<file path="src/rtl/ps2_kbd_rx_if.sv">
// Raw scan-code FIFO read port of the PS/2 keyboard receiver.
// The receiver is the master; the consumer pops bytes through the slave side.
interface ps2_kbd_rx_if;
  logic       fifo_valid;
  logic [7:0] fifo_data;
  logic       fifo_rd;

  modport master (output fifo_valid, output fifo_data, input fifo_rd);
  modport slave  (input fifo_valid, input fifo_data, output fifo_rd);
endinterface

</file>
<file path="src/rtl/ps2_kbd_rx.sv">
// PS/2 keyboard receiver: deserialises and validates frames, buffers raw bytes
// in a FIFO and tracks the currently held key plus a press counter.
module ps2_kbd_rx #(
  parameter int unsigned FIFO_DEPTH = 8,
  parameter int unsigned TIMEOUT    = 50000
) (
  input  logic               clk,
  input  logic               rst,
  input  logic               ps2_clk,
  input  logic               ps2_data,
  ps2_kbd_rx_if.master       bus,
  output logic               overflow,
  output logic               frame_err,
  output logic [7:0]         cur_code,
  output logic               key_down,
  output logic [7:0]         press_cnt
);

  localparam int unsigned AW = $clog2(FIFO_DEPTH);
  localparam int unsigned CW = AW + 1;
  localparam int unsigned TW = $clog2(TIMEOUT + 1);
  localparam logic [7:0] CODE_EXT = 8'hE0;
  localparam logic [7:0] CODE_BRK = 8'hF0;

  logic                         clk_s1_q, clk_s1_d, clk_s2_q, clk_s2_d, clk_prev_q, clk_prev_d;
  logic                         dat_s1_q, dat_s1_d, dat_s2_q, dat_s2_d;
  logic [3:0]                   bit_cnt_q, bit_cnt_d;
  logic [9:0]                   frame_q, frame_d;
  logic [TW-1:0]                to_cnt_q, to_cnt_d;
  logic                         frame_err_q, frame_err_d;
  logic [FIFO_DEPTH-1:0][7:0]   mem_q, mem_d;
  logic [AW-1:0]                wr_ptr_q, wr_ptr_d, rd_ptr_q, rd_ptr_d;
  logic [CW-1:0]                count_q, count_d;
  logic                         fifo_valid_q, fifo_valid_d;
  logic                         overflow_q, overflow_d;
  logic [7:0]                   cur_code_q, cur_code_d;
  logic                         key_down_q, key_down_d;
  logic [7:0]                   press_cnt_q, press_cnt_d;
  logic                         brk_q, brk_d;

  logic       fall_c, stop_c, good_c, rd_en_c, wr_en_c, full_c;
  logic [7:0] byte_c;

  always_comb begin
    clk_s1_d     = ps2_clk;
    clk_s2_d     = clk_s1_q;
    clk_prev_d   = clk_s2_q;
    dat_s1_d     = ps2_data;
    dat_s2_d     = dat_s1_q;
    bit_cnt_d    = bit_cnt_q;
    frame_d      = frame_q;
    to_cnt_d     = to_cnt_q;
    mem_d        = mem_q;
    wr_ptr_d     = wr_ptr_q;
    rd_ptr_d     = rd_ptr_q;
    overflow_d   = overflow_q;
    cur_code_d   = cur_code_q;
    key_down_d   = key_down_q;
    press_cnt_d  = press_cnt_q;
    brk_d        = brk_q;

    // Frame bits shift in LSB first: frame_q[0]=start, [8:1]=data, [9]=parity.
    fall_c = clk_prev_q & ~clk_s2_q;
    stop_c = fall_c && (bit_cnt_q == 4'd10);
    byte_c = frame_q[8:1];
    good_c = stop_c && !frame_q[0] && (^frame_q[9:1]) && dat_s2_q;
    frame_err_d = stop_c && !good_c;

    if (fall_c) begin
      to_cnt_d = '0;
      if (bit_cnt_q == 4'd10) begin
        bit_cnt_d = 4'd0;
      end else begin
        bit_cnt_d = bit_cnt_q + 4'd1;
        frame_d   = {dat_s2_q, frame_q[9:1]};
      end
    end else if (bit_cnt_q != 4'd0) begin
      if (to_cnt_q == TW'(TIMEOUT - 1)) begin
        bit_cnt_d = 4'd0;
        to_cnt_d  = '0;
      end else begin
        to_cnt_d = to_cnt_q + TW'(1);
      end
    end

    // A full FIFO still accepts a write when the head is popped in the same cycle.
    full_c  = (count_q == CW'(FIFO_DEPTH));
    rd_en_c = bus.fifo_rd && (count_q != '0);
    wr_en_c = good_c && (!full_c || rd_en_c);
    if (wr_en_c) begin
      mem_d[wr_ptr_q] = byte_c;
      wr_ptr_d        = wr_ptr_q + AW'(1);
    end
    if (rd_en_c) rd_ptr_d = rd_ptr_q + AW'(1);
    if (good_c && !wr_en_c) overflow_d = 1'b1;
    count_d      = count_q + CW'(wr_en_c) - CW'(rd_en_c);
    fifo_valid_d = (count_d != '0);

    // Make/break tracker; E0 prefixes are transparent so extended keys report their base code.
    if (good_c) begin
      if (byte_c == CODE_EXT) begin
        brk_d = brk_q;
      end else if (byte_c == CODE_BRK) begin
        brk_d = 1'b1;
      end else if (brk_q) begin
        brk_d = 1'b0;
        if (byte_c == cur_code_q) begin
          key_down_d = 1'b0;
          cur_code_d = 8'h00;
        end
      end else if (!key_down_q || (byte_c != cur_code_q)) begin
        cur_code_d  = byte_c;
        key_down_d  = 1'b1;
        press_cnt_d = press_cnt_q + 8'd1;
      end
    end
  end

  always_ff @(posedge clk or posedge rst) begin
    if (rst) begin
      clk_s1_q     <= 1'b1;
      clk_s2_q     <= 1'b1;
      clk_prev_q   <= 1'b1;
      dat_s1_q     <= 1'b1;
      dat_s2_q     <= 1'b1;
      bit_cnt_q    <= 4'd0;
      frame_q      <= '0;
      to_cnt_q     <= '0;
      frame_err_q  <= 1'b0;
      mem_q        <= '0;
      wr_ptr_q     <= '0;
      rd_ptr_q     <= '0;
      count_q      <= '0;
      fifo_valid_q <= 1'b0;
      overflow_q   <= 1'b0;
      cur_code_q   <= 8'h00;
      key_down_q   <= 1'b0;
      press_cnt_q  <= 8'h00;
      brk_q        <= 1'b0;
    end else begin
      clk_s1_q     <= clk_s1_d;
      clk_s2_q     <= clk_s2_d;
      clk_prev_q   <= clk_prev_d;
      dat_s1_q     <= dat_s1_d;
      dat_s2_q     <= dat_s2_d;
      bit_cnt_q    <= bit_cnt_d;
      frame_q      <= frame_d;
      to_cnt_q     <= to_cnt_d;
      frame_err_q  <= frame_err_d;
      mem_q        <= mem_d;
      wr_ptr_q     <= wr_ptr_d;
      rd_ptr_q     <= rd_ptr_d;
      count_q      <= count_d;
      fifo_valid_q <= fifo_valid_d;
      overflow_q   <= overflow_d;
      cur_code_q   <= cur_code_d;
      key_down_q   <= key_down_d;
      press_cnt_q  <= press_cnt_d;
      brk_q        <= brk_d;
    end
  end

  // When empty, keep showing the most recently popped entry.
  assign bus.fifo_data  = fifo_valid_q ? mem_q[rd_ptr_q] : mem_q[rd_ptr_q - AW'(1)];
  assign bus.fifo_valid = fifo_valid_q;
  assign overflow       = overflow_q;
  assign frame_err      = frame_err_q;
  assign cur_code       = cur_code_q;
  assign key_down       = key_down_q;
  assign press_cnt      = press_cnt_q;

endmodule

</file>
<file path="src/flat_wrapper.sv">
// flat-port wrapper written by rule: the top's interface ports become plain ports
module ps2_kbd_rx_flat 
#(
  parameter int unsigned FIFO_DEPTH = 8,
  parameter int unsigned TIMEOUT    = 50000
)
  (clk, rst, ps2_clk, ps2_data, overflow, frame_err, cur_code, key_down, press_cnt, bus_fifo_valid, bus_fifo_data, bus_fifo_rd);
  ps2_kbd_rx_if bus_i ();
  input  logic clk;
  input  logic rst;
  input  logic ps2_clk;
  input  logic ps2_data;
  output logic overflow;
  output logic frame_err;
  output logic [7:0] cur_code;
  output logic key_down;
  output logic [7:0] press_cnt;
  output wire logic [$bits(bus_i.fifo_valid)-1:0] bus_fifo_valid;
  output wire logic [$bits(bus_i.fifo_data)-1:0] bus_fifo_data;
  input wire logic [$bits(bus_i.fifo_rd)-1:0] bus_fifo_rd;
  assign bus_fifo_valid = bus_i.fifo_valid;
  assign bus_fifo_data = bus_i.fifo_data;
  assign bus_i.fifo_rd = bus_fifo_rd;
  ps2_kbd_rx #(.FIFO_DEPTH(FIFO_DEPTH), .TIMEOUT(TIMEOUT)) u_core (.clk(clk), .rst(rst), .ps2_clk(ps2_clk), .ps2_data(ps2_data), .bus(bus_i), .overflow(overflow), .frame_err(frame_err), .cur_code(cur_code), .key_down(key_down), .press_cnt(press_cnt));
endmodule
</file>
<file path="config.mk">
export PLATFORM = ihp-sg13g2
export DESIGN_NAME = ps2_kbd_rx_flat
export DESIGN_NICKNAME = d
export VERILOG_FILES = /design/src/rtl/ps2_kbd_rx_if.sv /design/src/rtl/ps2_kbd_rx.sv /design/src/flat_wrapper.sv
export SDC_FILE = /design/constraint.sdc
export NUM_CORES = 1
export LEC_CHECK = 0
export BUFFER_PORTS_ARGS = -buffer_cell sg13g2_buf_4
export CORE_UTILIZATION = 44
export CTS_CLUSTER_SIZE = 6
export DETAILED_ROUTE_END_ITERATION = 10
export SLEW_MARGIN = 20
export SYNTH_ARGS = -nofsm -noshare
export SYNTH_HDL_FRONTEND = slang
export SYNTH_SLANG_ARGS = --single-unit
</file>
<file path="constraint.sdc">
create_clock -name clk -period 4.5 [get_ports clk]
set_input_delay 0.45 -clock clk [delete_from_list [all_inputs] [get_ports clk]]
set_output_delay 0.45 -clock clk [all_outputs]
set_load 0.03 [all_outputs]
</file>
<file path="ihp-sg13g2_excerpts/config.mk">
# From ihp-sg13g2/config.mk (excerpt)
# The design's config.mk overrides what is set with ?=.
export DONT_USE_CELLS += \
sg13g2_lgcp_1 \
sg13g2_sighold \
sg13g2_slgcp_1 \
sg13g2_dfrbp_2
export MIN_ROUTING_LAYER    ?= Metal2
export MAX_ROUTING_LAYER    ?= Metal5
</file>
<file path="ihp-sg13g2_excerpts/tech.lef">
# From ihp-sg13g2/lef/sg13g2_tech.lef (excerpt)
LAYER Metal1
  TYPE ROUTING ;
  DIRECTION HORIZONTAL ;
  PITCH 0.42 ;
  WIDTH 0.16 ;
END Metal1
LAYER Metal2
  TYPE ROUTING ;
  DIRECTION VERTICAL ;
  PITCH 0.48 ;
  WIDTH 0.20 ;
END Metal2
LAYER Metal3
  TYPE ROUTING ;
  DIRECTION HORIZONTAL ;
  PITCH 0.42 ;
  WIDTH 0.20 ;
END Metal3
LAYER Metal4
  TYPE ROUTING ;
  DIRECTION VERTICAL ;
  PITCH 0.48 ;
  WIDTH 0.20 ;
END Metal4
LAYER Metal5
  TYPE ROUTING ;
  DIRECTION HORIZONTAL ;
  PITCH 0.42 ;
  WIDTH 0.20 ;
END Metal5
# From ihp-sg13g2/lef/sg13g2_stdcell.lef (excerpt)
SITE CoreSite
  CLASS CORE ;
  SIZE 0.48 BY 3.78 ;
END CoreSite
</file>
<file path="ihp-sg13g2_excerpts/setRC.tcl">
# From ihp-sg13g2/setRC.tcl (excerpt)
# Resistance in kohm and capacitance in pF, per um of wire. Final timing uses extracted values instead.
set_layer_rc -layer Metal2 -resistance 2.53519E-03 -capacitance 1.69121E-04
set_layer_rc -layer Metal3 -resistance 1.54329E-03 -capacitance 1.82832E-04
set_layer_rc -layer Metal4 -resistance 6.31424E-04 -capacitance 1.66454E-04
set_layer_rc -layer Metal5 -resistance 6.84051E-04 -capacitance 8.57431E-05
set_wire_rc -signal -resistance 2.07259E-03 -capacitance 1.73072E-04
set_wire_rc -clock -resistance 2.48603E-03 -capacitance 1.44812E-04
</file>
<file path="ihp-sg13g2_excerpts/cells.lib">
/* Excerpt of the cell library that the flow read, with its values unchanged. It holds, for a
   selection of cell families, the type with the most total area after synthesis. Some cells of the
   worst setup path after synthesis are included. Delay tables are given for some arcs of that path.
   Other cells, attributes and tables are omitted. */
/* ihp-sg13g2/lib/sg13g2_stdcell_typ_1p20V_25C.lib */
library (sg13g2_stdcell_typ_1p20V_25C) {
  delay_model : table_lookup;
  capacitive_load_unit (1,pf);
  leakage_power_unit : "1pW";
  time_unit : "1ns";
  voltage_unit : "1V";
  input_threshold_pct_fall : 50;
  input_threshold_pct_rise : 50;
  nom_temperature : 25;
  nom_voltage : 1.2;
  output_threshold_pct_fall : 50;
  output_threshold_pct_rise : 50;
  slew_lower_threshold_pct_fall : 20;
  slew_lower_threshold_pct_rise : 20;
  slew_upper_threshold_pct_fall : 80;
  slew_upper_threshold_pct_rise : 80;
  operating_conditions (sg13g2_stdcell_typ_1p20V_25C) {
    process : 1;
    temperature : 25;
    voltage : 1.2;
  }
  lu_table_template (TIMING_DELAY_7x7ds1) {
    variable_1 : input_net_transition;
    variable_2 : total_output_net_capacitance;
  }
  cell (sg13g2_a21oi_1) {
    area : 9.072;
    pin (Y) {
      direction : "output";
      function : "!((A1*A2)+B1)";
      max_capacitance : 0.3;
      timing () {
        related_pin : "A2";
        timing_sense : negative_unate;
        timing_type : combinational;
        cell_fall (TIMING_DELAY_7x7ds1) {
          index_1 ("0.0186, 0.0966, 0.174, 0.3294, 0.6408, 1.263, 2.5074");
          index_2 ("0.001, 0.0234, 0.039, 0.0648, 0.108, 0.18, 0.3");
          values ( \
            "0.0437264, 0.138243, 0.202253, 0.307777, 0.484323, 0.777835, 1.26719", \
            "0.0725252, 0.175583, 0.240124, 0.345771, 0.522307, 0.816419, 1.30523", \
            "0.0914559, 0.207923, 0.275062, 0.381905, 0.558629, 0.85247, 1.34211", \
            "0.117786, 0.261257, 0.336195, 0.449849, 0.629933, 0.924408, 1.41415", \
            "0.153592, 0.344823, 0.436272, 0.566693, 0.762833, 1.06775, 1.55973", \
            "0.200996, 0.46861, 0.587389, 0.752247, 0.983912, 1.32493, 1.84301", \
            "0.265774, 0.637842, 0.805929, 1.027, 1.32473, 1.73945, 2.33171" \
          );
        }
      }
    }
    pin (A1) {
      direction : "input";
      capacitance : 0.00301392;
    }
    pin (A2) {
      direction : "input";
      capacitance : 0.00304949;
    }
    pin (B1) {
      direction : "input";
      capacitance : 0.00287829;
    }
  }
  cell (sg13g2_buf_1) {
    area : 7.2576;
    pin (X) {
      direction : "output";
      function : "A";
      max_capacitance : 0.3;
      timing () {
        related_pin : "A";
        timing_sense : positive_unate;
        timing_type : combinational;
        cell_rise (TIMING_DELAY_7x7ds1) {
          index_1 ("0.0186, 0.0966, 0.174, 0.3294, 0.6408, 1.263, 2.5074");
          index_2 ("0.001, 0.0234, 0.039, 0.0648, 0.108, 0.18, 0.3");
          values ( \
            "0.0497009, 0.115315, 0.158891, 0.230819, 0.350969, 0.551218, 0.884669", \
            "0.0829743, 0.149228, 0.192875, 0.26469, 0.385024, 0.585176, 0.91895", \
            "0.103788, 0.170779, 0.214343, 0.286279, 0.406452, 0.606907, 0.940268", \
            "0.132908, 0.202704, 0.246186, 0.317797, 0.437829, 0.63809, 0.971759", \
            "0.172056, 0.249008, 0.292117, 0.363637, 0.483223, 0.683356, 1.01661", \
            "0.224761, 0.315172, 0.358203, 0.429152, 0.5489, 0.747993, 1.08054", \
            "0.295565, 0.406667, 0.45348, 0.525325, 0.64542, 0.845755, 1.1786" \
          );
        }
      }
    }
    pin (A) {
      direction : "input";
      capacitance : 0.00226339;
    }
  }
  cell (sg13g2_dfrbpq_1) {
    area : 48.9888;
    cell_leakage_power : 510.516;
    pin (Q) {
      direction : "output";
      function : "IQ";
      max_capacitance : 0.3;
      timing () {
        related_pin : "CLK";
        timing_sense : non_unate;
        timing_type : rising_edge;
        cell_rise (TIMING_DELAY_7x7ds1) {
          index_1 ("0.0186, 0.0966, 0.174, 0.3294, 0.6408, 1.263, 2.5074");
          index_2 ("0.001, 0.0234, 0.039, 0.0648, 0.108, 0.18, 0.3");
          values ( \
            "0.156312, 0.221556, 0.264872, 0.336742, 0.456284, 0.655461, 0.98727", \
            "0.193883, 0.259702, 0.303134, 0.374646, 0.494267, 0.693571, 1.02603", \
            "0.219552, 0.28525, 0.328671, 0.400172, 0.519756, 0.718981, 1.05283", \
            "0.258003, 0.323679, 0.367198, 0.438686, 0.558207, 0.75734, 1.0894", \
            "0.313349, 0.378983, 0.422406, 0.494019, 0.613563, 0.812697, 1.14462", \
            "0.389671, 0.455303, 0.498808, 0.570266, 0.689911, 0.889149, 1.22102", \
            "0.492522, 0.55849, 0.601935, 0.673454, 0.793027, 0.992345, 1.32417" \
          );
        }
      }
    }
    pin (CLK) {
      direction : "input";
      capacitance : 0.00276968;
    }
    pin (D) {
      direction : "input";
      capacitance : 0.00141962;
    }
    pin (RESET_B) {
      direction : "input";
      capacitance : 0.00508666;
    }
    ff (IQ,IQN) {
      clear : "RESET_B'";
      clocked_on : "CLK";
      next_state : "D";
    }
  }
  cell (sg13g2_mux2_1) {
    area : 18.144;
    cell_leakage_power : 246.339;
    pin (X) {
      direction : "output";
      function : "(!S*A0)+(S*A1)";
      max_capacitance : 0.3;
    }
    pin (A0) {
      direction : "input";
      capacitance : 0.00278055;
    }
    pin (A1) {
      direction : "input";
      capacitance : 0.00288461;
    }
    pin (S) {
      direction : "input";
      capacitance : 0.00505031;
    }
  }
  cell (sg13g2_nand3_1) {
    area : 9.072;
    cell_leakage_power : 87.1848;
    pin (Y) {
      direction : "output";
      function : "!(A*B*C)";
      max_capacitance : 0.3;
    }
    pin (A) {
      direction : "input";
      capacitance : 0.00287977;
    }
    pin (B) {
      direction : "input";
      capacitance : 0.00300949;
    }
    pin (C) {
      direction : "input";
      capacitance : 0.00297917;
    }
  }
  cell (sg13g2_xnor2_1) {
    area : 14.5152;
    cell_leakage_power : 194.767;
    pin (Y) {
      direction : "output";
      function : "!(A^B)";
      max_capacitance : 0.3;
    }
    pin (A) {
      direction : "input";
      capacitance : 0.00562179;
    }
    pin (B) {
      direction : "input";
      capacitance : 0.00508831;
    }
  }
}
</file>
The excerpt's cells in the synthesized netlist
{"cell_type": "dfrbpq_1", "count": 130, "area_um2": 6368.5}
{"cell_type": "mux2_1", "count": 92, "area_um2": 1669.2}
{"cell_type": "xnor2_1", "count": 23, "area_um2": 333.8}
{"cell_type": "nand3_1", "count": 34, "area_um2": 308.4}
{"cell_type": "buf_1", "count": 41, "area_um2": 297.6}
{"cell_type": "a21oi_1", "count": 17, "area_um2": 154.2}
{"cell_type": "types not in the excerpt (25)", "count": 277, "area_um2": 3409.1}
{"cell_type": "all cells", "count": 614, "area_um2": 12541.0}

Cell delays on the worst setup path before layout
No wires, ideal clock.
{"block": "synth_path_start", "kind": "flip-flop to output port", "launch_clk_at_ns": 0.0000}
{"cell_type": "dfrbpq_1", "arc": "CLK to Q", "edge_in_out": "rise to rise", "input_transition_ns": 0.0000, "output_load_pF": 0.0023, "cell_delay_ns": 0.1511, "out_arrival_ns": 0.1511}
{"cell_type": "buf_1", "arc": "A to X", "edge_in_out": "rise to rise", "input_transition_ns": 0.0221, "output_load_pF": 0.0107, "cell_delay_ns": 0.0796, "out_arrival_ns": 0.2307}
{"cell_type": "buf_1", "arc": "A to X", "edge_in_out": "rise to rise", "input_transition_ns": 0.0533, "output_load_pF": 0.0630, "cell_delay_ns": 0.2408, "out_arrival_ns": 0.4715}
{"cell_type": "buf_1", "arc": "A to X", "edge_in_out": "rise to rise", "input_transition_ns": 0.2634, "output_load_pF": 0.0436, "cell_delay_ns": 0.2455, "out_arrival_ns": 0.7170}
{"cell_type": "mux4_1", "arc": "S0 to X", "edge_in_out": "rise to fall", "input_transition_ns": 0.1863, "output_load_pF": 0.0032, "cell_delay_ns": 0.2704, "out_arrival_ns": 0.9874}
{"cell_type": "o21ai_1", "arc": "A2 to Y", "edge_in_out": "fall to rise", "input_transition_ns": 0.0411, "output_load_pF": 0.0031, "cell_delay_ns": 0.0819, "out_arrival_ns": 1.0693}
{"cell_type": "a21oi_1", "arc": "A2 to Y", "edge_in_out": "rise to fall", "input_transition_ns": 0.0766, "output_load_pF": 0.0300, "cell_delay_ns": 0.1933, "out_arrival_ns": 1.2625}
{"block": "synth_path_end", "arrival_ns": 1.2625, "required_ns": 4.0500, "path_slack_ns": 2.7875}

==> reports/metrics.yaml <==
critPathArrivalTime_ns: 2.74
synth-seq-cells: 130
wl_mm: 21.2
hold_path.class: "flip-flop to flip-flop"
ctsResizeCount: 0
cts_sinks: 130
post_drt_wl_per_cell_um: 30.2
use_metal3_pct: 10.5
antenna_found_initial: 0
placementRows: 44
max-slew-margin-rel_pct: 49.4
critPathMaxStageDelay_ns: 0.97
final_antenna_net_count: 0
core_sq_mm: 0.0280
cts_tree: "built"
gr-usage-metal2_pct: 18.5
cp_max_fo: 8
grt_max_degree: 17
initial_core_util_pct: 44.8
final.setup.tns_ns: 0
grt_pass1_vias: 5122
crit_start: "u_core.frame_q[4]"
postCtsSetupBuffers: 0
multi_input_area_sq_mm: 0.00549
drv_fanout: 1
seq_area_sq_mm: 0.00637
synth_cell_types: 31
die_h_um: 204
drc: 0
tightest_slew_ns: 1.27
syn_inst: 614
viasPerCell: 7.02
p_per_area_mw_per_mm2: 286
drtIter0Drc: 282
reg2reg_from: "u_core.frame_q[4]"
dieWidth_um: 204
totalPowerFinal_w: 0.00413
place.gp.congestion: 0.451
synth_top_area_cell: "dfrbpq_1"
violations: "fanout limit"
dr.pass1.iters: 4
grt.busiest_layer: "Metal2"
leakage_nw: 954
yosysTopAreaCellShare_pct: 50.8
vias: 4927
avgSynthCellArea_sq_um: 20.4
setup-violations-final: 0
nFillCells: 1493
crit_top_cell: "xnor2_1"
syn-num-nets: 619
die_area_sq_mm: 0.0415
vdd_ir_drop_max_v: 0.00536
diodes: 0
syn_area_sq_mm: 0.0125
cp-end-kind: "flip-flop"
synth-warning-count: 1
grt_use_total_pct: 7.07
tap-cell-count: 0
grt_pass1_wl_mm: 34.4
cp_cell_sequence: "xnor2_1, xnor2_1, xnor2_1, mux2_1, nor4_1, mux2_1"
cp_slowest_cell: "nor4_1"
postCtsHoldBufs: 0
required_ns: 4.73
fin_crit_sh_pct: 55.8
io_buffer_count: 32
cts_inserted_buffers: 49
cts.htree.levels: 5
nets: 707
finalClockSkew_ns: 0.0133
synth_top_cells_by_area: "dfrbpq_1 51%, mux2_1 13%, mux4_1 6.7%"
root_buffer: "buf_8"
finalHoldViolations: 0
clkTransAtPathRegs_ns: 0.02
crit_type: "flip-flop to flip-flop"
grt_overflow: 0
start_kind: "flip-flop"
dp_hpwl_mm: 15.3
min_from: "u_core.clk_s1_q"
period_needed_ns: 2.51
rsz0062_at_grt: "false"
max_freq_mhz: 398
cap_violations: 0
clk_path_buf_depth: 3
yosysSeqAreaShare_pct: 50.8
grt_util_metal4_pct: 0.171
pin_count: 33
area_growth_pct: 14.9
outcome: "finished, violations left"
clk_latency_ns: 0.37
slew_viol_final: 0
drive_above_1_share_pct: 11.7
==> worst max-delay path: cells and delay by family (launching register included) <==
kind          cells  cell delay (ns)
mux               2             0.61
simple gates      1             0.97
flops             1             0.26
xor+xnor          3             0.53
==> logic make-up after synthesis <==
family / after synthesis / synth area share [%]
flip-flops: 130 / 50.8
XOR/XNOR: 44 / 5.09
AND/OR/NAND/NOR: 186 / 13.8
buffers and inverters: 79 / 5.43
multiplexers: 115 / 20.2
AO/OA/AOI/OAI: 60 / 4.72
==> per-stage QoR <==
stage               setup WS (ns)  instances  utilization [%]  hold slack, ns  area (sq um)
finish                       1.99        702             51.4           0.189         14400
global route                 1.79        702             51.4           0.192         14400
CTS                          1.98        702             51.4           0.185         14400
detailed placement           2.00        651             46.0           0.184         12900
global placement             2.09        651             46.0           0.184         12900
floorplan                    1.62        614                -           0.184         12500
==> cell usage in the layout (no fill, tap or decap), types with 17 or more instances in the layout <==
cell / Yosys / layout
nand2_1: 23 / 23
inv_1: 19 / 21
nor2_1: 30 / 30
mux2_1: 92 / 92
xnor2_1: 23 / 23
xor2_1: 21 / 21
o21ai_1: 31 / 31
mux4_1: 22 / 22
buf_1: 41 / 65
nand4_1: 18 / 18
nand3_1: 34 / 34
buf_4: 9 / 32
dfrbpq_1: 130 / 130
a21oi_1: 17 / 17
buf_8: 4 / 33
==> sequential cells by signal, indices dropped and copies added (netlist names), 3 cells and up <==
name	cells
u_core.mem_q	64
u_core.bit_cnt_q	4
u_core.to_cnt_q	16
u_core.frame_q	10
u_core.cur_code	8
u_core.wr_ptr_q	3
u_core.rd_ptr_q	3
u_core.count_q	4
u_core.press_cnt	8
==> synth_stat cells (all sizes together) <==
| library cell | n |
|---|---|
| nand3b | 4 |
| a221oi | 6 |
| or2 | 3 |
| mux2 | 93 |
| nor2 | 30 |
| or3 | 1 |
| nand2b | 16 |
| nor4 | 15 |
| and3 | 6 |
| xor2 | 21 |
| nor3 | 13 |
| inv | 19 |
| dfrbpq | 130 |
| nor2b | 11 |
| a22oi | 4 |
| a21o | 2 |
| o21ai | 31 |
| a21oi | 17 |
| xnor2 | 23 |
| or4 | 4 |
| nand3 | 34 |
| nand2 | 23 |
| mux4 | 22 |
| and4 | 4 |
| and2 | 4 |
| buf | 60 |
| nand4 | 18 |
==> per-layer routing <==
metal | up-vias | routed length (um) | share of wire (%)
Metal3 | 119 | 9020 | 43
Metal5 | - | 5 | 0.024
Metal4 | 2 | 566 | 2.7
Metal1 | 2499 | - | -
Metal2 | 2307 | 11600 | 55
==> final cells by class <==
cell class,instances,share of cell area (%)
Clock buffer,49,10.4
Clock inverter,2,0.0755
Inverter,19,0.717
Multi-Input combinational cell,405,38.1
Sequential cell,130,44.2
Timing Repair Buffer,97,6.49
==> final timing paths <==
kind,depth (start not counted),end,slack [ns]
worst max-delay path,6,u_core.mem_q[37],1.99
min in group asynchronous,2,u_core.mem_q[39],0.47
max in group asynchronous,7,u_core.mem_q[49],2.81
worst min-delay path,0,u_core.clk_prev_d,0.19
worst min register to register,0,u_core.clk_prev_d,0.19
worst max register to register,6,u_core.mem_q[37],1.99
==> power breakdown <==
part           internal (W)  switching [W]
Sequential          0.00169      0.0000940
Combinational      0.000480       0.000388
Clock               0.00105       0.000422
Power figures use the tool's default switching activity.
